### src/rtl/phase_measure_ctrl_if.sv
// ----------------------------------------------------------------------------
// phase_measure_ctrl_if
// Avalon-MM slave bus bundle for phase_measure_ctrl.
//
// Signals:
//   avs_chipselect  slave select
//   avs_address     word register address (3 bits)
//   avs_read        read strobe
//   avs_write       write strobe
//   avs_writedata   write data (32 bits)
//   avs_readdata    read data (32 bits), valid in the same cycle as avs_read
//
// Modports:
//   master  bus initiator (system interconnect / testbench)
//   slave   phase_measure_ctrl side
// ----------------------------------------------------------------------------
interface phase_measure_ctrl_if;
    logic        avs_chipselect;
    logic [2:0]  avs_address;
    logic        avs_read;
    logic        avs_write;
    logic [31:0] avs_writedata;
    logic [31:0] avs_readdata;

    modport master (
        output avs_chipselect,
        output avs_address,
        output avs_read,
        output avs_write,
        output avs_writedata,
        input  avs_readdata
    );

    modport slave (
        input  avs_chipselect,
        input  avs_address,
        input  avs_read,
        input  avs_write,
        input  avs_writedata,
        output avs_readdata
    );
endinterface

### src/rtl/phase_measure_ctrl.sv
// ----------------------------------------------------------------------------
// phase_measure_ctrl
// Avalon-MM controlled period / phase-difference measurement sequencer.
// Software arms a run of N reference periods on coe_S_in1; for each period
// the block times the period and the delay from the in1 rising edge to the
// next in2 rising edge, accumulating both into 32-bit saturating sums.
// Software divides the sums by N.
//
// Ports:
//   csi_clk      single system clock, rising edge
//   csi_reset_n  asynchronous active-low reset
//   avs          Avalon-MM slave (phase_measure_ctrl_if.slave)
//   ins_irq      level interrupt, registered DONE & IRQ_EN
//   coe_S_in1    asynchronous reference square wave
//   coe_S_in2    asynchronous measured square wave
//
// Register map (word addresses):
//   0 CTRL/STATUS  W: b0 START, b1 ABORT, b2 IRQ_EN, b3 CLR_DONE
//                  R: b0 BUSY, b1 DONE, b2 IRQ_EN, b3 TIMEOUT, b4 OVF, b5 NO_PH
//   1 NUM_PERIODS  R/W, NUM_W bits, 0 behaves as 1
//   2 TIMEOUT      R/W, cycles from START, 0 disables
//   3 PERIOD_SUM   R
//   4 PHASE_SUM    R
//   5 PERIODS_DONE R
//   6 PERIOD_MIN   R (only with PHASE_MEAS_MINMAX_EN, else reads 0)
//   7 PERIOD_MAX   R (only with PHASE_MEAS_MINMAX_EN, else reads 0)
//
// Build option: define PHASE_MEAS_MINMAX_EN to add the per-period min/max
// tracking registers at addresses 6 and 7.
// ----------------------------------------------------------------------------
module phase_measure_ctrl #(
    parameter int SYNC_STAGES = 2,
    parameter int NUM_W       = 8
) (
    input  logic                 csi_clk,
    input  logic                 csi_reset_n,
    phase_measure_ctrl_if.slave  avs,
    output logic                 ins_irq,
    input  logic                 coe_S_in1,
    input  logic                 coe_S_in2
);

    // A synchroniser shorter than two flops is not safe; clamp silently.
    localparam int          SYNC_N = (SYNC_STAGES < 2) ? 2 : SYNC_STAGES;
    localparam logic [31:0] SAT    = 32'hFFFF_FFFF;

    typedef enum logic [1:0] {
        S_IDLE,
        S_WAIT_REF,
        S_MEASURE
    } state_t;

    state_t state_q, state_d;

    // ------------------------------------------------------------------
    // Input synchronisers and rising-edge detection
    // ------------------------------------------------------------------
    logic [SYNC_N-1:0] in1_sync, in2_sync;
    logic              in1_hist, in2_hist;
    logic              ref_e, meas_e;

    // NOTE: clocked state is always assigned with <=, so every flop samples
    // the values from before the edge regardless of statement order.
    always_ff @(posedge csi_clk or negedge csi_reset_n) begin
        if (!csi_reset_n) begin
            in1_sync <= '0;
            in2_sync <= '0;
            in1_hist <= 1'b0;
            in2_hist <= 1'b0;
        end else begin
            in1_sync <= {in1_sync[SYNC_N-2:0], coe_S_in1};
            in2_sync <= {in2_sync[SYNC_N-2:0], coe_S_in2};
            in1_hist <= in1_sync[SYNC_N-1];
            in2_hist <= in2_sync[SYNC_N-1];
        end
    end

    assign ref_e  = in1_sync[SYNC_N-1] & ~in1_hist;
    assign meas_e = in2_sync[SYNC_N-1] & ~in2_hist;

    // ------------------------------------------------------------------
    // Bus command decode
    // ------------------------------------------------------------------
    logic bus_wr, ctrl_wr;
    logic start_cmd, abort_cmd, clr_cmd;

    assign bus_wr    = avs.avs_chipselect & avs.avs_write;
    assign ctrl_wr   = bus_wr && (avs.avs_address == 3'd0);
    // ABORT dominates a START carried in the same write.
    assign abort_cmd = ctrl_wr & avs.avs_writedata[1];
    assign start_cmd = ctrl_wr & avs.avs_writedata[0] & ~avs.avs_writedata[1];
    assign clr_cmd   = ctrl_wr & avs.avs_writedata[3];

    // ------------------------------------------------------------------
    // Registers
    // ------------------------------------------------------------------
    logic             irq_en_q, done_q, to_flag_q, ovf_q, no_ph_q;
    logic [NUM_W-1:0] num_q, periods_done_q;
    logic [31:0]      timeout_q, to_cnt_q;
    logic [31:0]      period_sum_q, phase_sum_q;
    logic [31:0]      cnt_q, ph_q;
    logic             ph_seen_q;
`ifdef PHASE_MEAS_MINMAX_EN
    logic [31:0]      per_min_q, per_max_q;
`endif

    // ------------------------------------------------------------------
    // Datapath helpers
    // ------------------------------------------------------------------
    logic             busy;
    logic             to_hit;
    logic             period_end, last_period;
    logic [NUM_W-1:0] n_eff;
    logic [NUM_W:0]   pd_next;
    logic             cnt_sat;
    logic [31:0]      elapsed;
    logic [31:0]      ph_term;
    logic [32:0]      per_sum_w, ph_sum_w;

    assign busy   = (state_q != S_IDLE);
    assign to_hit = busy && (timeout_q != 32'd0) && (to_cnt_q == timeout_q);
    assign n_eff  = (num_q == '0) ? NUM_W'(1) : num_q;

    // Clocks elapsed since the period's reference edge, counting the current
    // cycle: both the period length and the in1->in2 delay use this value,
    // so a delay of k clocks reads as k and a full period as its length.
    assign cnt_sat = (cnt_q == SAT);
    assign elapsed = cnt_sat ? SAT : cnt_q + 32'd1;

    assign ph_term   = ph_seen_q ? ph_q : 32'd0;
    assign per_sum_w = {1'b0, period_sum_q} + {1'b0, elapsed};
    assign ph_sum_w  = {1'b0, phase_sum_q} + {1'b0, ph_term};

    // A timeout or abort in the same cycle swallows the completing period.
    assign period_end  = (state_q == S_MEASURE) && ref_e && !to_hit && !abort_cmd;
    assign pd_next     = {1'b0, periods_done_q} + {{NUM_W{1'b0}}, 1'b1};
    assign last_period = period_end && (pd_next >= {1'b0, n_eff});

    // ------------------------------------------------------------------
    // FSM
    // ------------------------------------------------------------------
    always_ff @(posedge csi_clk or negedge csi_reset_n) begin
        if (!csi_reset_n) begin
            state_q <= S_IDLE;
        end else begin
            state_q <= state_d;
        end
    end

    // NOTE: next-state is assigned a default before any branch, so no path
    // leaves it unassigned and no latch is inferred.
    always_comb begin
        state_d = state_q;
        unique case (state_q)
            S_IDLE:     if (start_cmd)   state_d = S_WAIT_REF;
            S_WAIT_REF: if (ref_e)       state_d = S_MEASURE;
            S_MEASURE:  if (last_period) state_d = S_IDLE;
            default:                     state_d = S_IDLE;
        endcase
        if (to_hit)    state_d = S_IDLE;
        if (abort_cmd) state_d = S_IDLE;
    end

    // ------------------------------------------------------------------
    // Control, status and measurement registers
    // ------------------------------------------------------------------
    always_ff @(posedge csi_clk or negedge csi_reset_n) begin
        if (!csi_reset_n) begin
            irq_en_q       <= 1'b0;
            done_q         <= 1'b0;
            to_flag_q      <= 1'b0;
            ovf_q          <= 1'b0;
            no_ph_q        <= 1'b0;
            num_q          <= NUM_W'(1);
            timeout_q      <= '0;
            to_cnt_q       <= '0;
            period_sum_q   <= '0;
            phase_sum_q    <= '0;
            periods_done_q <= '0;
            cnt_q          <= '0;
            ph_q           <= '0;
            ph_seen_q      <= 1'b0;
            ins_irq        <= 1'b0;
`ifdef PHASE_MEAS_MINMAX_EN
            per_min_q      <= '0;
            per_max_q      <= '0;
`endif
        end else begin
            ins_irq <= done_q & irq_en_q;

            if (ctrl_wr)                                irq_en_q  <= avs.avs_writedata[2];
            if (bus_wr && (avs.avs_address == 3'd1))    num_q     <= avs.avs_writedata[NUM_W-1:0];
            if (bus_wr && (avs.avs_address == 3'd2))    timeout_q <= avs.avs_writedata;
            if (clr_cmd)                                done_q    <= 1'b0;

            if (busy) to_cnt_q <= to_cnt_q + 32'd1;

            unique case (state_q)
                S_IDLE: begin
                    if (start_cmd) begin
                        period_sum_q   <= '0;
                        phase_sum_q    <= '0;
                        periods_done_q <= '0;
                        done_q         <= 1'b0;
                        to_flag_q      <= 1'b0;
                        ovf_q          <= 1'b0;
                        no_ph_q        <= 1'b0;
                        // Starts at 1 so TIMEOUT = T fires T cycles after START.
                        to_cnt_q       <= 32'd1;
`ifdef PHASE_MEAS_MINMAX_EN
                        per_min_q      <= SAT;
                        per_max_q      <= '0;
`endif
                    end
                end

                S_WAIT_REF: begin
                    if (ref_e) begin
                        cnt_q     <= '0;
                        ph_q      <= '0;
                        ph_seen_q <= meas_e;
                    end
                end

                S_MEASURE: begin
                    if (ref_e) begin
                        if (period_end) begin
                            period_sum_q   <= per_sum_w[32] ? SAT : per_sum_w[31:0];
                            phase_sum_q    <= ph_sum_w[32]  ? SAT : ph_sum_w[31:0];
                            if (per_sum_w[32] || ph_sum_w[32]) ovf_q <= 1'b1;
                            if (!ph_seen_q) no_ph_q <= 1'b1;
                            periods_done_q <= pd_next[NUM_W-1:0];
                            if (last_period) done_q <= 1'b1;
`ifdef PHASE_MEAS_MINMAX_EN
                            if (elapsed < per_min_q) per_min_q <= elapsed;
                            if (elapsed > per_max_q) per_max_q <= elapsed;
`endif
                        end
                        // A coincident in2 edge opens the new period at phase 0.
                        cnt_q     <= '0;
                        ph_q      <= '0;
                        ph_seen_q <= meas_e;
                    end else begin
                        if (cnt_sat) begin
                            ovf_q <= 1'b1;
                        end else begin
                            cnt_q <= cnt_q + 32'd1;
                        end
                        if (meas_e && !ph_seen_q) begin
                            ph_q      <= elapsed;
                            ph_seen_q <= 1'b1;
                        end
                    end
                end

                default: ;
            endcase

            if (to_hit && !abort_cmd) begin
                to_flag_q <= 1'b1;
                done_q    <= 1'b1;
            end
        end
    end

    // ------------------------------------------------------------------
    // Read mux: zero wait states, idle bus reads 0
    // ------------------------------------------------------------------
    logic [31:0] rdata;

    always_comb begin
        rdata = '0;
        if (avs.avs_chipselect && avs.avs_read) begin
            unique case (avs.avs_address)
                3'd0: rdata[5:0]       = {no_ph_q, ovf_q, to_flag_q, irq_en_q, done_q, busy};
                3'd1: rdata[NUM_W-1:0] = num_q;
                3'd2: rdata            = timeout_q;
                3'd3: rdata            = period_sum_q;
                3'd4: rdata            = phase_sum_q;
                3'd5: rdata[NUM_W-1:0] = periods_done_q;
`ifdef PHASE_MEAS_MINMAX_EN
                3'd6: rdata            = per_min_q;
                3'd7: rdata            = per_max_q;
`endif
                default: rdata = '0;
            endcase
        end
    end

    assign avs.avs_readdata = rdata;

endmodule
### src/flat_wrapper.sv
// flat-port wrapper written by rule: the top's interface ports become plain ports
module phase_measure_ctrl_flat 
#(
    parameter int SYNC_STAGES = 2,
    parameter int NUM_W       = 8
)
  (csi_clk, csi_reset_n, ins_irq, coe_S_in1, coe_S_in2, avs_avs_chipselect, avs_avs_address, avs_avs_read, avs_avs_write, avs_avs_writedata, avs_avs_readdata);
  phase_measure_ctrl_if avs_i ();
  input  logic csi_clk;
  input  logic csi_reset_n;
  output logic ins_irq;
  input  logic coe_S_in1;
  input  logic coe_S_in2;
  input wire logic [$bits(avs_i.avs_chipselect)-1:0] avs_avs_chipselect;
  input wire logic [$bits(avs_i.avs_address)-1:0] avs_avs_address;
  input wire logic [$bits(avs_i.avs_read)-1:0] avs_avs_read;
  input wire logic [$bits(avs_i.avs_write)-1:0] avs_avs_write;
  input wire logic [$bits(avs_i.avs_writedata)-1:0] avs_avs_writedata;
  output wire logic [$bits(avs_i.avs_readdata)-1:0] avs_avs_readdata;
  assign avs_i.avs_chipselect = avs_avs_chipselect;
  assign avs_i.avs_address = avs_avs_address;
  assign avs_i.avs_read = avs_avs_read;
  assign avs_i.avs_write = avs_avs_write;
  assign avs_i.avs_writedata = avs_avs_writedata;
  assign avs_avs_readdata = avs_i.avs_readdata;
  phase_measure_ctrl #(.SYNC_STAGES(SYNC_STAGES), .NUM_W(NUM_W)) u_core (.csi_clk(csi_clk), .csi_reset_n(csi_reset_n), .avs(avs_i), .ins_irq(ins_irq), .coe_S_in1(coe_S_in1), .coe_S_in2(coe_S_in2));
endmodule
### config.mk
export PLATFORM = asap7
export DESIGN_NAME = phase_measure_ctrl_flat
export DESIGN_NICKNAME = d
export VERILOG_FILES = /design/src/rtl/phase_measure_ctrl_if.sv /design/src/rtl/phase_measure_ctrl.sv /design/src/flat_wrapper.sv
export SDC_FILE = /design/constraint.sdc
export NUM_CORES = 1
export LEC_CHECK = 0
export ABC_AREA = 1
export BUFFER_PORTS_ARGS = -buffer_cell BUFx2_ASAP7_75t_R
export CORE_UTILIZATION = 36
export CORNER = WC
export DETAILED_ROUTE_END_ITERATION = 7
export PLACE_DENSITY = 0.51
export SLEW_MARGIN = 30
export SYNTH_ARGS = -nofsm -noshare
export SYNTH_HDL_FRONTEND = slang
export SYNTH_SLANG_ARGS = --single-unit
### constraint.sdc
# times in ps, capacitances in fF
create_clock -name csi_clk -period 987 [get_ports csi_clk]
set_input_delay 49.35 -clock csi_clk [delete_from_list [all_inputs] [get_ports csi_clk]]
set_output_delay 49.35 -clock csi_clk [all_outputs]
set_load 0.5 [all_outputs]
### asap7_excerpts/config.mk
# Some lines of asap7/config.mk
# The design's config.mk overrides what is set with ?=.
export DONT_USE_CELLS          = *x1p*_ASAP7* *xp*_ASAP7*
export DONT_USE_CELLS          += SDF* ICG*
export IO_PLACER_H             ?= M4
export IO_PLACER_V             ?= M5
export PLACE_DENSITY ?= 0.60
export MIN_ROUTING_LAYER       ?= M2
export MIN_CLK_ROUTING_LAYER   ?= M4
export MAX_ROUTING_LAYER       ?= M7
### asap7_excerpts/tech.lef
# Some lines of asap7/lef/asap7_tech_1x_201209.lef
LAYER M2
  TYPE ROUTING ;
  DIRECTION HORIZONTAL ;
  WIDTH 0.018 ;
  PITCH 0.045 0.036 ;
END M2
LAYER M3
  TYPE ROUTING ;
  DIRECTION VERTICAL ;
  PITCH 0.036 ;
  WIDTH 0.018 ;
END M3
LAYER M4
  TYPE ROUTING ;
  DIRECTION HORIZONTAL ;
  PITCH 0.048 ;
  WIDTH 0.024 ;
END M4
LAYER M5
  TYPE ROUTING ;
  DIRECTION VERTICAL ;
  PITCH 0.048 ;
  WIDTH 0.024 ;
END M5
LAYER M6
  TYPE ROUTING ;
  DIRECTION HORIZONTAL ;
  PITCH 0.064 ;
  WIDTH 0.032 ;
END M6
LAYER M7
  TYPE ROUTING ;
  DIRECTION VERTICAL ;
  PITCH 0.064 ;
  WIDTH 0.032 ;
  TYPE ROUTING ;
  DIRECTION VERTICAL ;
END M7
# Some lines of asap7/lef/asap7sc7p5t_28_R_1x_220121a.lef
SITE asap7sc7p5t
  CLASS CORE ;
  SIZE 0.054 BY 0.270 ;
END asap7sc7p5t
### asap7_excerpts/setRC.tcl
# Some lines of asap7/setRC.tcl
# Resistance in kohm and capacitance in fF, per um of wire. Final timing uses extracted values instead.
set_layer_rc -layer M2 -resistance 4.62311E-02 -capacitance 1.84542E-01
set_layer_rc -layer M3 -resistance 3.63251E-02 -capacitance 1.53955E-01
set_layer_rc -layer M4 -resistance 2.03083E-02 -capacitance 1.89434E-01
set_layer_rc -layer M5 -resistance 1.93005E-02 -capacitance 1.71593E-01
set_layer_rc -layer M6 -resistance 1.18619E-02 -capacitance 1.76146E-01
set_layer_rc -layer M7 -resistance 1.25311E-02 -capacitance 1.47030E-01
set_wire_rc -signal -resistance 3.23151E-02 -capacitance 1.73323E-01
set_wire_rc -clock -resistance 5.13971E-02 -capacitance 1.44549E-01
### asap7_excerpts/cells.lib
/* Parts of the Liberty data used for synthesis and timing (excerpt, values as in the source).
   Cells: for some kinds of gate, the type with the most total area after synthesis of run 1. Some
   cells of the worst setup path after synthesis of run 1 are included. Delay tables are given for
   some arcs of that path, cut to the rows and columns near its slews and loads. Of an arc's
   conditions, only those that set its delay on the path are kept. All files have the units and
   conditions of the first. Other cells, attributes and tables are omitted. */
/* asap7/lib/NLDM/asap7sc7p5t_INVBUF_RVT_SS_nldm_220122.lib.gz */
library (asap7sc7p5t_INVBUF_RVT_SS_nldm_211120) {
  delay_model : table_lookup;
  capacitive_load_unit (1,ff);
  leakage_power_unit : "1pW";
  time_unit : "1ps";
  voltage_unit : "1V";
  input_threshold_pct_fall : 50;
  input_threshold_pct_rise : 50;
  nom_temperature : 100;
  nom_voltage : 0.63;
  output_threshold_pct_fall : 50;
  output_threshold_pct_rise : 50;
  slew_lower_threshold_pct_fall : 10;
  slew_lower_threshold_pct_rise : 10;
  slew_upper_threshold_pct_fall : 90;
  slew_upper_threshold_pct_rise : 90;
  operating_conditions (PVT_0P63V_100C) {
    process : 1;
    temperature : 100;
    voltage : 0.63;
  }
  lu_table_template (delay_template_7x7_x1) {
    variable_1 : input_net_transition;
    variable_2 : total_output_net_capacitance;
  }
  cell (INVx1_ASAP7_75t_R) {
    area : 0.04374;
    pin (Y) {
      direction : output;
      function : "!A";
      timing () {
        related_pin : "A";
        timing_sense : negative_unate;
        timing_type : combinational;
        cell_rise (delay_template_7x7_x1) {
          index_1 ("10, 20, 40");
          index_2 ("0.72, 1.44, 2.88");
          values ( \
            "11.7055, 16.4251, 25.6911", \
            "15.21, 20.0288, 29.3156", \
            "20.1677, 26.8262, 36.9058" \
          );
        }
      }
    }
    pin (A) {
      direction : input;
      capacitance : 0.578766;
    }
  }
}
/* asap7/lib/NLDM/asap7sc7p5t_OA_RVT_SS_nldm_211120.lib.gz */
library (asap7sc7p5t_OA_RVT_SS_nldm_211120) {
  lu_table_template (delay_template_7x7_x1) {
    variable_1 : input_net_transition;
    variable_2 : total_output_net_capacitance;
  }
  cell (OAI21x1_ASAP7_75t_R) {
    area : 0.11664;
    pin (Y) {
      direction : output;
      function : "(!A1 * !A2) + (!B)";
      timing () {
        related_pin : "A2";
        timing_sense : negative_unate;
        timing_type : combinational;
        cell_fall (delay_template_7x7_x1) {
          index_1 ("20, 40");
          index_2 ("1.44, 2.88");
          values ( \
            "18.25, 24.5321", \
            "22.7291, 29.7873" \
          );
        }
      }
    }
    pin (A1) {
      direction : input;
      capacitance : 1.02824;
    }
    pin (A2) {
      direction : input;
      capacitance : 0.874367;
    }
    pin (B) {
      direction : input;
      capacitance : 1.16756;
    }
  }
}
/* asap7/lib/NLDM/asap7sc7p5t_SEQ_RVT_SS_nldm_220123.lib */
library (asap7sc7p5t_SEQ_RVT_SS_nldm_220123) {
  cell (DFFASRHQNx1_ASAP7_75t_R) {
    area : 0.37908;
    leakage_power () {
      value : 4004.39;
    }
    pin (QN) {
      direction : output;
      function : "IQN";
    }
    pin (CLK) {
      direction : input;
      capacitance : 0.433982;
    }
    pin (D) {
      direction : input;
      capacitance : 0.527811;
    }
    pin (RESETN) {
      direction : input;
      capacitance : 0.704025;
    }
    pin (SETN) {
      direction : input;
      capacitance : 1.02641;
    }
    ff (IQN,IQNN) {
      clear : "!SETN";
      clocked_on : "CLK";
      next_state : "!D";
      preset : "!RESETN";
    }
  }
}
/* asap7/lib/NLDM/asap7sc7p5t_SIMPLE_RVT_SS_nldm_211120.lib.gz */
library (asap7sc7p5t_SIMPLE_RVT_SS_nldm_211120) {
  lu_table_template (delay_template_7x7_x1) {
    variable_1 : input_net_transition;
    variable_2 : total_output_net_capacitance;
  }
  cell (FAx1_ASAP7_75t_R) {
    area : 0.20412;
    pin (CON) {
      direction : output;
      function : "(!A * !B) + (!A * !CI) + (!B * !CI)";
      timing () {
        related_pin : "CI";
        timing_sense : negative_unate;
        timing_type : combinational;
        when : "(!A * B)";
        cell_rise (delay_template_7x7_x1) {
          index_1 ("20, 40, 80");
          index_2 ("0.72, 1.44");
          values ( \
            "32.0129, 41.5366", \
            "38.159, 47.5405", \
            "48.9991, 60.1423" \
          );
        }
      }
    }
    pin (SN) {
      direction : output;
      function : "(A * B * !CI) + (A * !B * CI) + (!A * B * CI) + (!A * !B * !CI)";
    }
    pin (A) {
      direction : input;
      capacitance : 1.68142;
    }
    pin (B) {
      direction : input;
      capacitance : 1.83977;
    }
    pin (CI) {
      direction : input;
      capacitance : 1.3961;
    }
  }
  cell (NAND2x1_ASAP7_75t_R) {
    area : 0.08748;
    leakage_power () {
      value : 1019.9;
    }
    pin (Y) {
      direction : output;
      function : "(!A) + (!B)";
      timing () {
        related_pin : "B";
        timing_sense : negative_unate;
        timing_type : combinational;
        cell_fall (delay_template_7x7_x1) {
          index_1 ("40, 80");
          index_2 ("0.72, 1.44");
          values ( \
            "17.6222, 22.6604", \
            "22.5577, 29.4689" \
          );
        }
      }
    }
    pin (A) {
      direction : input;
      capacitance : 0.924899;
    }
    pin (B) {
      direction : input;
      capacitance : 0.924444;
    }
  }
  cell (NOR2x1_ASAP7_75t_R) {
    area : 0.08748;
    leakage_power () {
      value : 1352.53;
    }
    pin (Y) {
      direction : output;
      function : "(!A * !B)";
    }
    pin (A) {
      direction : input;
      capacitance : 0.940205;
    }
    pin (B) {
      direction : input;
      capacitance : 0.955654;
    }
  }
  cell (NOR2x2_ASAP7_75t_R) {
    area : 0.1458;
    pin (Y) {
      direction : output;
      function : "(!A * !B)";
      timing () {
        related_pin : "A";
        timing_sense : negative_unate;
        timing_type : combinational;
        cell_fall (delay_template_7x7_x1) {
          index_1 ("20, 40, 80, 160");
          index_2 ("2.88, 5.76, 11.52");
          values ( \
            "21.0261, 28.1682, 42.2903", \
            "28.217, 35.8655, 49.7861", \
            "38.6908, 49.063, 65.4783", \
            "53.5705, 68.2918, 90.2638" \
          );
        }
      }
    }
    pin (A) {
      direction : input;
      capacitance : 1.81013;
    }
    pin (B) {
      direction : input;
      capacitance : 1.92722;
    }
  }
}
# Word level (Yosys, flattened, before mapping)
# Cells that the tools add are included.
dict set report op_classes {
  mux 59
  bitwise 11
  n_lt_le_gt_ge 1
  n_reduce_logical 32
  n_eq_ne 22
  n_addsub 5
}
# operator n
set ops {}
lappend ops {{$mux W32} 18}
lappend ops {{$pmux W32 S2} 4}
lappend ops {{$pmux W24 S3} 1}
lappend ops {{$add A32 B32 Y33} 2}
lappend ops {{$add A32 B1 Y32 const B} 2}
lappend ops {{$pmux W6 S6} 1}
lappend ops {{$eq A32 B32 Y1} 1}
lappend ops {{$eq A32 B32 Y1 const B} 1}
lappend ops {{$mux W8} 4}
lappend ops {{$reduce_bool A32 Y1} 1}
lappend ops {{$mux W1} 19}
lappend ops {{$pmux W8 S2} 1}
lappend ops {{$logic_and A1 B1 Y1} 12}
lappend ops {{$ne A4 B1 Y1 const B} 3}
lappend ops {{$mux W2} 5}
lappend ops {{$pmux W2 S5} 1}
lappend ops {{$reduce_and A5 Y1} 2}
lappend ops {{$reduce_bool A2 Y1} 5}
lappend ops {{$add A8 B1 Y9 const B} 1}
lappend ops {{$ge A9 B8 Y1} 1}
lappend ops {{$reduce_and A3 Y1} 3}
lappend ops {{$and A1 B1 Y1} 8}
lappend ops {{$logic_not A8 Y1} 1}
lappend ops {{$ne A2 B1 Y1 const B} 4}
lappend ops {{18 further kinds} 29}
dict set report word_totals {
  word_cells 150
  ff_bits 223
}

# Longest topological paths before layout
# Gate-level depths: netlist of run 1.
dict set report logic_depth {
  word_depth 12
  depth_mapped 21
  ltp_nobuf 19
}

# Least setup slack after synthesis of run 1
# No wires, ideal clock.
dict set report synth_path {
  path_type {register -> register}
  start {register u_core.cnt_q[0]}
  end {register u_core.period_sum_q[20]}
  period_less_slack_ps 904.7
  path_slack_ps 82.3
  path_stages_with_launch 22
  path_buffers 2
  setup_time_ps 14.1
  t_arrival_ps 890.6
  path_cell_list {DFFASRHQNx1 -> NOR2x2 -> NAND2x2 -> NOR2x2 -> NAND2x2 -> NOR2x2 -> BUFx2 -> OAI21x1 -> INVx1 -> FAx1 -> INVx1 -> OAI21x1 -> AOI21x1 -> INVx1 -> OAI21x1 -> NAND2x1 -> AOI21x1 -> OAI21x1 -> BUFx3 -> NAND2x1 -> OAI21x1 -> OAI21x1}
}
dict set report synth_between {
  elab_chain_cells 7
  elab_cells_between_ends 8
}
# item line
set synth_rtl {}
lappend synth_rtl {{start: declaration} phase_measure_ctrl.sv:101} ;# logic [31:0] cnt_q, ph_q;
lappend synth_rtl {{start signal: assignment} phase_measure_ctrl.sv:247} ;# cnt_q <= cnt_q + 32'd1;
lappend synth_rtl {{$add A32 B1 Y32 or $eq A32 B32 Y1 (tied branches)} {phase_measure_ctrl.sv:128, phase_measure_ctrl.sv:127}}
lappend synth_rtl {{$mux W32 (*)} phase_measure_ctrl.sv:128} ;# assign elapsed = cnt_sat ? SAT : cnt_q + 32'd1;
lappend synth_rtl {{$add A32 B32 Y33 (*)} phase_measure_ctrl.sv:131} ;# assign per_sum_w = {1'b0, period_sum_q} + {1'b0, elapsed};
lappend synth_rtl {{$mux W32 (*)} phase_measure_ctrl.sv:228} ;# period_sum_q <= per_sum_w[32] ? SAT : per_sum_w[31:0];
lappend synth_rtl {{$mux W32 (*)} phase_measure_ctrl.sv:227} ;# if (period_end) begin
lappend synth_rtl {{$mux W32 (*)} phase_measure_ctrl.sv:226} ;# if (ref_e) begin
lappend synth_rtl {{$pmux W32 S2 (*)} phase_measure_ctrl.sv:198} ;# unique case (state_q)
lappend synth_rtl {{end signal: assignment} phase_measure_ctrl.sv:228}
lappend synth_rtl {{end: declaration} phase_measure_ctrl.sv:100} ;# logic [31:0] period_sum_q, phase_sum_q;
# Mark *: on every way between the ends. The rest lies on a longest branch, timed or not. The select of a mux whose other input is x is not followed.
# A chain may end at the register's enable or synchronous reset.

# Final worst setup path of run 1
dict set report layout_path {
  start {register u_core.cnt_q[1]}
  end {register u_core.period_sum_q[3]}
}
# The elaborated chain is that of the path after synthesis.

# Use of the excerpt's cells after synthesis of run 1
# cell n total_area_um2
set synth_cell_usage {}
lappend synth_cell_usage {DFFASRHQNx1 223 84.535}
lappend synth_cell_usage {NOR2x1 307 26.856}
lappend synth_cell_usage {NAND2x1 203 17.758}
lappend synth_cell_usage {OAI21x1 138 16.096}
lappend synth_cell_usage {INVx1 363 15.878}
lappend synth_cell_usage {NOR2x2 3 0.437}
lappend synth_cell_usage {FAx1 2 0.408}
lappend synth_cell_usage {{types not in the excerpt (32)} 995 108.140}
lappend synth_cell_usage {{all cells} 2234 270.109}

# Cell delays on the worst setup path before layout of run 1
# No wires, ideal clock.
dict set report synth_path_start {
  path_type {register -> register}
  launch_clock_arrival_ps 0.0
}
# cell arc edge_in_out input_transition_ps fanout load_fF cell_delay_ps t_out_ps
set synth_arcs {}
lappend synth_arcs {DFFASRHQNx1 {CLK -> QN} {rise -> rise} 0.0 6 5.49 115.4 115.4}
lappend synth_arcs {NOR2x2 {B -> Y} {rise -> fall} 97.2 3 3.50 40.9 156.2}
lappend synth_arcs {NAND2x2 {A -> Y} {fall -> rise} 41.4 8 8.38 51.0 207.2}
lappend synth_arcs {NOR2x2 {A -> Y} {rise -> fall} 72.9 8 7.62 51.9 259.1}
lappend synth_arcs {NAND2x2 {A -> Y} {fall -> rise} 57.0 5 4.82 44.5 303.6}
lappend synth_arcs {NOR2x2 {A -> Y} {rise -> fall} 53.4 10 9.24 49.2 352.8}
lappend synth_arcs {BUFx2 {A -> Y} {fall -> fall} 59.7 10 8.11 64.2 417.0}
lappend synth_arcs {OAI21x1 {A2 -> Y} {fall -> rise} 47.7 2 1.50 30.0 447.0}
lappend synth_arcs {INVx1 {A -> Y} {rise -> fall} 50.8 2 2.41 32.2 479.2}
lappend synth_arcs {FAx1 {CI -> CON} {fall -> rise} 35.3 1 0.58 34.9 514.1}
lappend synth_arcs {INVx1 {A -> Y} {rise -> fall} 57.2 2 1.68 28.9 543.0}
lappend synth_arcs {OAI21x1 {B -> Y} {fall -> rise} 30.5 2 1.91 20.8 563.8}
lappend synth_arcs {AOI21x1 {A2 -> Y} {rise -> fall} 42.2 3 2.31 27.3 591.0}
lappend synth_arcs {INVx1 {A -> Y} {fall -> rise} 33.3 1 0.87 19.8 610.8}
lappend synth_arcs {OAI21x1 {A2 -> Y} {rise -> fall} 23.0 3 2.65 24.3 635.2}
lappend synth_arcs {NAND2x1 {B -> Y} {fall -> rise} 35.4 2 1.81 30.3 665.4}
lappend synth_arcs {AOI21x1 {A2 -> Y} {rise -> fall} 37.4 3 2.32 26.2 691.7}
lappend synth_arcs {OAI21x1 {A2 -> Y} {fall -> rise} 35.0 9 8.48 72.1 763.8}
lappend synth_arcs {BUFx3 {A -> Y} {rise -> rise} 129.8 10 7.54 67.0 830.8}
lappend synth_arcs {NAND2x1 {B -> Y} {rise -> fall} 44.5 1 0.87 19.3 850.1}
lappend synth_arcs {OAI21x1 {A2 -> Y} {fall -> rise} 21.2 1 1.17 22.1 872.2}
lappend synth_arcs {OAI21x1 {B -> Y} {rise -> fall} 33.1 1 0.52 18.4 890.6}
dict set report synth_capture {
  t_arrival_ps 890.6
  t_required_ps 972.9
  path_slack_ps 82.3
}

==> impl_metrics.toml, run 1 <==
[synthesis]
seq_area_frac_synth_pct = 31.3
synth_warnings = 1
yosys.area_share.xor_xnor_pct = 5.76
synth_top_area_cell = "DFFASRHQNx1"
synth_seq_cells = 223
synthFlopType = "DFFASRHQNx1"
yosys-top-cells-area = "DFFASRHQNx1 (31%), NOR2x1 (9.9%), NAND2x1 (6.6%)"
syn-instance-count = 2234
synth.avg_cell_area_um2 = 0.121
async_flop_share_pct = 100
synth_top_area_share_pct = 31.3
synth-adder-area-share_pct = 0.345
synth_compound_area_share_pct = 27.2
synthDistinctLibCells = 39
synth-simple-area-share_pct = 26.9
synth_area_um2 = 270
synth_comb_area_leader = "compound AO/OA/AOI/OAI gates"

[worst_setup_path]
crit_path_max_incr_delay_ps = 111
crit_chain = "NOR2x2, NAND2x2, NOR2x2, NAND2x2, NOR2x2, BUFx6f, AOI21x1, XOR2x2, INVx1, NAND2x1, NOR2x1, AOI21x1, NAND2x1, OAI21x1, BUFx2, AO21x1, OAI21x1"
path_delay_family = "simple AND/OR/NAND/NOR gates"
crit_path_end_kind = "flop"
start_kind = "flop"
critPathMaxFanout = 11
crit_type = "flop to flop"
cpMaxStageDelayCell = "DFFASRHQNx1"
timing.critical_path.buf_inv = 3
cpMostUsedCell = "NOR2x2"
cp.required_ps = 1070
crit_arrival_ps = 1026

[timing]
grt_setup_unrepaired = "false"
relSlewSlack_pct = 34.0
tightest_slew_ps = 211
fin_worst_skew_ps = 13.3
setup_viol = 0
finalSetupTns_ps = 0
hold_ws_ps = 6.01
fin_crit_ps = 943
max_freq_mhz = 1060
post-route-period-util_pct = 95.6
hold_viol = 0
drv_slew = 0

[placement]
routabilityCongestion = 0.621
dp.cells = 2729
hpwlAfterDp_um = 6130
port_buffers = 74

[run]
cap_viol_max_count = 0

[die]
coreArea_um2 = 745
dieArea_um2 = 864
die_w_um = 29.4
die_h_um = 29.4
ios = 75
start_util_pct = 36.3
num_rows = 101

[power]
powerDensity_nw_per_um2 = 2670
leakage_nw = 3280
seqPwrFrac_pct = 33.1
p_switching_mw = 0.335
irDropWorstVdd_v = 0.00198
switching_share_pct = 41.2
power.total_mw = 0.812
pwr-share-clk_pct = 22.3
internal_power_mw = 0.474
pwr-share-comb_pct = 44.6

[layout]
final_common_cell = "INVx1"
area_delta_synth_final_pct = 12.7
layout_common_cells = "INVx1 (359), NOR2x1 (307), DFFASRHQNx1 (223), TIEHIx1 (223), NAND2x1 (203)"
drive_gt1_share_pct = 20.6
utilization_pct = 40.8
finalNonFillerCells = 2858
antenna_cells = 0
layout.nets = 2639

[cts]
cts_buffer_depth = 3
htreeDepth = 1
cts_sinks = 223
root_buffer = "BUFx8"
insertion_delay_ps = 128
cts_tree = "done"
cts_inserted_buffers = 17
cts_setup_buffers = 0
clk_pin_slew_ps = 22

[route]
wl_um = 7710
wl_per_cell_um = 2.70
m3_length_um = 3810
remaining_drc_errors = 0
drtPass1Iterations = 4
drt_iter0_drc = 455
via_count = 21141
wl_m2_um = 3160
routed-wl-m4_um = 626
ant_nets = 0
vias_per_cell = 7.40

[global_route]
grt.overflow.total = 0
grtUsageTotal_pct = 10.6
grt_max_degree = 69
grt_first_pass_wirelength_um = 11300
grt_pass1_vias = 18769

[worst_hold_path]
min_path_type = "input pin to flop"

[run_status]
run_status = "complete, no violations"
==> worst paths after layout <==
path | from | slack, ps | cells after the start | endpoint
hold / removal | avs_avs_writedata[9] | 6 | 4 | u_core.timeout_q[9]
setup reg to reg | u_core.cnt_q[1] | 44 | 17 | u_core.period_sum_q[3]
max in group asynchronous | csi_reset_n | 819 | 7 | u_core.to_cnt_q[18]
setup / recovery | u_core.cnt_q[1] | 44 | 17 | u_core.period_sum_q[3]
hold reg to reg | u_core.in1_sync[0] | 64 | 1 | u_core.in1_sync[1]
min in group asynchronous | csi_reset_n | 25 | 5 | u_core.period_sum_q[26]
==> power by group through the flow <==
stage	logic [mW]	clock network (mW)	registers, mW
floorplan	0.300	0	0.260
global placement	0.349	0	0.271
detailed placement	0.351	0	0.271
CTS	0.359	0.184	0.268
global route	0.380	0.191	0.271
finish	0.362	0.181	0.269
==> synthesized netlist by cell type, drive strengths merged (3+ instances only) <==
cell,count
AO32,42
BUF,94
NAND3,17
XOR2,83
AND5,3
AND4,15
OR2,8
XNOR2,14
NOR3,15
INV,365
OR3,13
AO22,43
OR4,4
AND2,107
NOR2,310
AOI21,117
NAND2,208
DFFASRHQN,223
AOI221,3
AOI22,8
AND3,93
AO221,11
MAJ,4
OAI22,51
AO21,178
OAI21,138
OA21,58
==> cell type report <==
cell class | count | area (µm²)
Fill cell | 3914 | 441
Multi-Input combinational cell | 1551 | 163
Sequential cell | 223 | 84.5
Timing Repair Buffer | 214 | 17.6
Inverter | 365 | 16.1
Tie cell | 223 | 9.75
Tap cell | 253 | 7.38
Clock buffer | 24 | 5.86
Clock inverter | 5 | 0.496
==> cells by family (layout without fill, tap and decap cells) <==
logic type / Yosys count / count (layout)
fa+ha+maj: 6 / 6
flops: 223 / 223
xor+xnor: 97 / 97
simple gates: 793 / 793
buf+inv: 459 / 608
compound gates: 655 / 655
other cells: 1 / 223
==> metrics by stage <==
| step | setup WS, ps | cell area (µm²) |
|---|---|---|
| after global routing | 5.98 | 304 |
| after floorplan | 82.3 | 280 |
| after global placement | 38.7 | 289 |
| final | 43.6 | 304 |
| after CTS | 30.0 | 302 |
| after detailed placement | 43.1 | 289 |
==> flip-flops by register name (all words and copies together), names as in the netlist <==
name	cells
u_core.phase_sum_q	32
u_core.to_cnt_q	32
u_core.in2_hist	1
u_core.num_q	8
u_core.no_ph_q	1
u_core.irq_en_q	1
u_core.in1_hist	1
u_core.in2_sync	2
u_core.cnt_q	32
u_core.to_flag_q	1
u_core.done_q	1
u_core.in1_sync	2
u_core.period_sum_q	32
u_core.ph_seen_q	1
u_core.state_q	2
u_core.ph_q	32
u_core.periods_done_q	8
u_core.ins_irq	1
u_core.ovf_q	1
u_core.timeout_q	32
==> per-layer routing <==
layer,track usage (%),vias to the layer above,share of wire (%)
M1,-,7809,-
M4,1.89,92,8.1
M2,26.4,12177,41
M7,0,-,0
M5,1.23,0,1.5
M6,0,0,0
M3,22.0,1063,49
==> repair_timing <==
action | CTS | global route
hold buffers | 89 | 3
endpoints found under the hold margin | 113 | 7
endpoints found under the setup margin | 0 | 16
==> worst reg2reg max path, stage by stage, from the launching register on <==
cell	delay (ps)
DFFASRHQNx1	111
NOR2x2	42
NAND2x2	54
NOR2x2	39
NAND2x2	55
NOR2x2	54
BUFx6f	49
AOI21x1	54
XOR2x2	60
INVx1	26
NAND2x1	35
NOR2x1	51
AOI21x1	40
NAND2x1	32
OAI21x1	52
BUFx2	80
AO21x1	51
OAI21x1	14
Note: power is estimated with default switching activity, not from simulation.
==> run 2: changes to the inputs <==
--- a/config.mk
+++ b/config.mk
@@ -10,7 +10,7 @@
 export CORE_UTILIZATION = 36
 export CORNER = WC
 export DETAILED_ROUTE_END_ITERATION = 7
-export PLACE_DENSITY = 0.51
+export PLACE_DENSITY_LB_ADDON = 0.08
 export SLEW_MARGIN = 30
 export SYNTH_ARGS = -nofsm -noshare
 export SYNTH_HDL_FRONTEND = slang
==> impl_metrics.toml, run 2 (same netlist as run 1, synthesis figures left out) <==
[timing]
hold_viol = 0
fin_crit_ps = 937
fin_worst_skew_ps = 12.1
post-route-period-util_pct = 94.9
drv_slew = 0
relSlewSlack_pct = 32.4
max_freq_mhz = 1070
tightest_slew_ps = 216
grt_setup_unrepaired = "false"
finalSetupTns_ps = 0
setup_viol = 0

[route]
routed-wl-m4_um = 525
vias_per_cell = 7.35
wl_um = 8010
drt_iter0_drc = 511
ant_nets = 0
drtPass1Iterations = 4
via_count = 21058
m3_length_um = 3970
wl_per_cell_um = 2.80
remaining_drc_errors = 0
wl_m2_um = 3370

[layout]
final_common_cell = "INVx1"
area_delta_synth_final_pct = 13.2
layout_common_cells = "INVx1 (359), NOR2x1 (307), DFFASRHQNx1 (223), TIEHIx1 (223), NAND2x1 (203)"
multi_input_area_um2 = 163
n_fill_cell = 4012
layout.nets = 2646
utilization_pct = 41.0
layout.area.seq_um2 = 84.5
antenna_cells = 0
drive_gt1_share_pct = 20.8
finalNonFillerCells = 2866

[placement]
dp.cells = 2721
routabilityCongestion = 0.621
port_buffers = 74
hpwlAfterDp_um = 6320

[run_status]
run_status = "complete, no violations"

[worst_setup_path]
crit_arrival_ps = 1027
crit_type = "flop to flop"
timing.critical_path.buf_inv = 4
cp.required_ps = 1077
path_delay_family = "simple AND/OR/NAND/NOR gates"
crit_path_max_incr_delay_ps = 118
crit_chain = "NOR2x1, NAND2x1, NOR2x2, NAND2x2, INVx2, NAND2x2, BUFx2, AOI21x1, NOR2x1, NAND2x1, INVx1, NAND2x1, NOR2x1, NAND2x1, AOI21x1, OAI21x1, BUFx3, NAND2x1, OAI21x1, NAND2x1"
start_kind = "flop"
critPathMaxFanout = 18
crit_path_end_kind = "flop"
cpMaxStageDelayCell = "DFFASRHQNx1"
cpMostUsedCell = "NAND2x1"
rr_startpoint = "u_core.cnt_q[4]"
cp-startpoint = "u_core.cnt_q[4]"

[cts]
cts_sinks = 223
cts_tree = "done"
insertion_delay_ps = 127
clk_pin_slew_ps = 22
cts_setup_buffers = 0
cts_inserted_buffers = 17
cts_buffer_depth = 3
root_buffer = "BUFx8"
cts-hold-fix-buffers = 96
htreeDepth = 1

[die]
dieArea_um2 = 864
die_h_um = 29.4
die_w_um = 29.4
num_rows = 101
coreArea_um2 = 745
ios = 75
start_util_pct = 36.3

[power]
powerDensity_nw_per_um2 = 2670
irDropWorstVdd_v = 0.00182
leakage_nw = 3330

[worst_hold_path]
hp-start = "avs_avs_writedata[24]"
min_path_type = "input pin to flop"

[global_route]
grt_first_pass_wirelength_um = 11600
grtUsageTotal_pct = 11.0
grt.overflow.total = 0
grt_max_degree = 67
grt_pass1_vias = 18827

[run]
cap_viol_max_count = 0
==> run 2: cell types whose count changed in the layout (fill, tap and decap cells not counted), sizes merged <==
cell	delta
BUF	+2
INV	+6
==> run 2: report_power, final <==
| part | switching (mW) | leakage, nW | internal, mW |
|---|---|---|---|
| combinational | 0.202 | 2730 | 0.161 |
| sequential | 0.0523 | 471 | 0.216 |
| clock | 0.0874 | 134 | 0.0946 |
| total | 0.341 | 3330 | 0.472 |
==> run 2: layout make-up <==
class,count,share of cell area [%]
multi-input combinational,1551,53.2
sequential,223,27.7
timing repair buffer,221,6.20
inverter,365,5.26
tie,223,3.19
tap,253,2.41
clock buffer,19,1.76
clock inverter,11,0.348
==> run 2: path summary, 6_finish.rpt <==
path                       cells past startpoint  slack, ps                 endpoint
min reg2reg                                    1         62       u_core.in2_sync[1]
max in group asynchronous                      7        834         u_core.cnt_q[31]
min in group asynchronous                      5         21          u_core.num_q[0]
max reg2reg                                   20         50  u_core.period_sum_q[25]
min                                            4          7     u_core.timeout_q[24]
max                                           20         50  u_core.period_sum_q[25]
==> run 2: through the flow <==
step           instance area, µm²  hold WS, ps  power (mW)  worst slack (ps)
2_1_floorplan                 280         6.51       0.559              82.3
3_3_place_gp                  289         56.2       0.623              70.0
3_5_place_dp                  289         56.3       0.624              57.1
4_1_cts                       302        0.351       0.815              47.8
5_1_grt                       306       0.0160       0.848              1.94
6_report                      306         7.19       0.817              49.9
==> run 2: metal layers <==
layer	share of wire (%)	vias to the layer above	track usage (%)
M7	0	-	0
M6	0	0	0
M5	1.7	2	1.39
M4	6.6	93	1.91
M3	50	920	22.7
M2	42	12219	27.4
M1	-	7824	-
==> run 2: worst register-to-register path, stage delays in order (launching register included) <==
cell	delay [ps]
DFFASRHQNx1	118
NOR2x1	51
NAND2x1	58
NOR2x2	34
NAND2x2	53
INVx2	32
NAND2x2	55
BUFx2	81
AOI21x1	39
NOR2x1	41
NAND2x1	34
INVx1	22
NAND2x1	20
NOR2x1	21
NAND2x1	22
AOI21x1	37
OAI21x1	30
BUFx3	67
NAND2x1	42
OAI21x1	21
NAND2x1	22
==> run 3: changes to the inputs <==
--- a/config.mk
+++ b/config.mk
@@ -11,7 +11,9 @@
 export CORNER = WC
 export DETAILED_ROUTE_END_ITERATION = 7
 export PLACE_DENSITY_LB_ADDON = 0.08
+export RECOVER_POWER = 100
 export SLEW_MARGIN = 30
 export SYNTH_ARGS = -nofsm -noshare
 export SYNTH_HDL_FRONTEND = slang
 export SYNTH_SLANG_ARGS = --single-unit
+export TNS_END_PERCENT = 1
==> impl_metrics.toml, run 3 (same netlist as run 1, synthesis figures left out) <==
[run_status]
run_status = "complete, but fails checks"
violations = "max-slew violations"

[worst_setup_path]
crit_path_end_kind = "flop"
crit_path_max_incr_delay_ps = 110
timing.critical_path.buf_inv = 4
r2r_setup_slack_ps = 46
cpMostUsedCell = "NAND2x1"
cp.required_ps = 1076
crit_type = "flop to flop"
rr_startpoint = "u_core.cnt_q[16]"
critPathMaxFanout = 18
crit_chain = "NOR2x1, NAND2x1, NOR2x1, NAND2x2, INVx1, NAND2x2, BUFx2, AOI21x1, NOR2x1, NAND2x1, INVx1, NAND2x1, NOR2x1, NAND2x1, AOI21x1, OAI21x1, BUFx3, NAND2x1, OAI21x1, NAND2x1"
cp.depth = 20
path_delay_family = "simple AND/OR/NAND/NOR gates"
cp-startpoint = "u_core.cnt_q[16]"
start_kind = "flop"
r2r_end = "u_core.period_sum_q[25]"
cpMaxStageDelayCell = "DFFASRHQNx1"
crit_arrival_ps = 1030
worstSetupEndpoint = "u_core.period_sum_q[25]"
r2r_cells = 20

[global_route]
grt_max_degree = 67
grt.overflow.total = 0
grt_first_pass_wirelength_um = 11600
grtUsageTotal_pct = 11.0
grt_pass1_vias = 18827

[cts]
cts_tree = "done"
cts_inserted_buffers = 17
cts-hold-fix-buffers = 96
root_buffer = "BUFx8"
cts_buffer_depth = 3
cts_sinks = 223
clk_pin_slew_ps = 22
htreeDepth = 1
cts_setup_buffers = 0
insertion_delay_ps = 127

[layout]
stdcell_area_um2 = 304
layout.area.seq_um2 = 84.5
n_fill_cell = 4030
layout_common_cells = "INVx1 (361), NOR2x1 (307), DFFASRHQNx1 (223), TIEHIx1 (223), BUFx2 (210)"
layout.nets = 2646
area_delta_synth_final_pct = 12.4
drive_gt1_share_pct = 20.7
finalNonFillerCells = 2866
final_common_cell = "INVx1"
multi_input_area_um2 = 163
antenna_cells = 0

[die]
start_util_pct = 36.3
dieArea_um2 = 864
die_h_um = 29.4
ios = 75
num_rows = 101
coreArea_um2 = 745
die_w_um = 29.4

[power]
powerDensity_nw_per_um2 = 2680
irDropWorstVdd_v = 0.00179
leakage_nw = 3260

[timing]
fin_worst_skew_ps = 12.4
setup_viol = 0
relSlewSlack_pct = -59.7
post-route-period-util_pct = 95.3
finalSetupTns_ps = 0
tightest_slew_ps = 511
fin_crit_ps = 941
drv_slew = 127
hold_viol = 0
max_freq_mhz = 1060
grt_setup_unrepaired = "false"

[route]
ant_nets = 0
m3_length_um = 3990
routed-wl-m4_um = 527
wl_m2_um = 3360
vias_per_cell = 7.39
drtPass1Iterations = 4
wl_per_cell_um = 2.80
routed.top_layer = "M5"
wl_um = 8020
remaining_drc_errors = 0
via_count = 21182
drt_iter0_drc = 494

[placement]
dp.cells = 2721
port_buffers = 74
routabilityCongestion = 0.621
postPlaceCellArea_um2 = 289
hpwlAfterDp_um = 6320

[worst_hold_path]
min_path_type = "input pin to flop"

[run]
cap_viol_max_count = 0
==> run 3: layout make-up <==
| class | instances | share of cell area [%] |
|---|---|---|
| Inverter | 365 | 5.28 |
| Multi-Input combinational cell | 1551 | 53.5 |
| Clock inverter | 11 | 0.350 |
| Tie cell | 223 | 3.21 |
| Sequential cell | 223 | 27.8 |
| Timing Repair Buffer | 221 | 5.59 |
| Tap cell | 253 | 2.43 |
| Clock buffer | 19 | 1.77 |
==> run 3: metrics by stage <==
| step | setup WS, ps | power (mW) | util, % | hold slack [ps] |
|---|---|---|---|---|
| 2_1_floorplan | 82.3 | 0.559 | - | 6.51 |
| 3_3_place_gp | 70.0 | 0.623 | 38.7 | 56.2 |
| 3_5_place_dp | 57.1 | 0.624 | 38.8 | 56.3 |
| 4_1_cts | 47.8 | 0.815 | 40.6 | 0.351 |
| 5_1_grt | 1.74 | 0.847 | 40.8 | 0.0741 |
| 6_report | 46.0 | 0.815 | 40.8 | 7.21 |
==> run 3: tightest hold or removal path: stages <==
cell and delay (ps):
BUFx2 23, BUFx2 26, BUFx2 27, AO21x1 31
==> run 3: worst min path at each step <==
stage	from	endpoint	slack, ps	cells past startpoint
final	avs_avs_writedata[24]	u_core.timeout_q[24]	7	4
after global routing	avs_avs_writedata[30]	u_core.timeout_q[30]	0.07	4
after CTS	avs_avs_writedata[24]	u_core.timeout_q[24]	0.4	4
after detailed placement	coe_S_in1	u_core.in1_sync[0]	56	1
after floorplan	csi_reset_n	u_core.num_q[0]	7	0
after global placement	coe_S_in2	u_core.in2_sync[0]	56	1
==> run 3: where the power goes <==
part	internal, mW	switching (mW)
clock	0.0946	0.0871
combinational	0.160	0.202
sequential	0.216	0.0523
total	0.471	0.341
==> run 3: metal layers <==
layer | track usage (%) | vias up
M7 | 0 | -
M6 | 0 | 0
M5 | 1.39 | 0
M4 | 1.91 | 96
M3 | 22.7 | 965
M2 | 27.4 | 12297
M1 | - | 7824
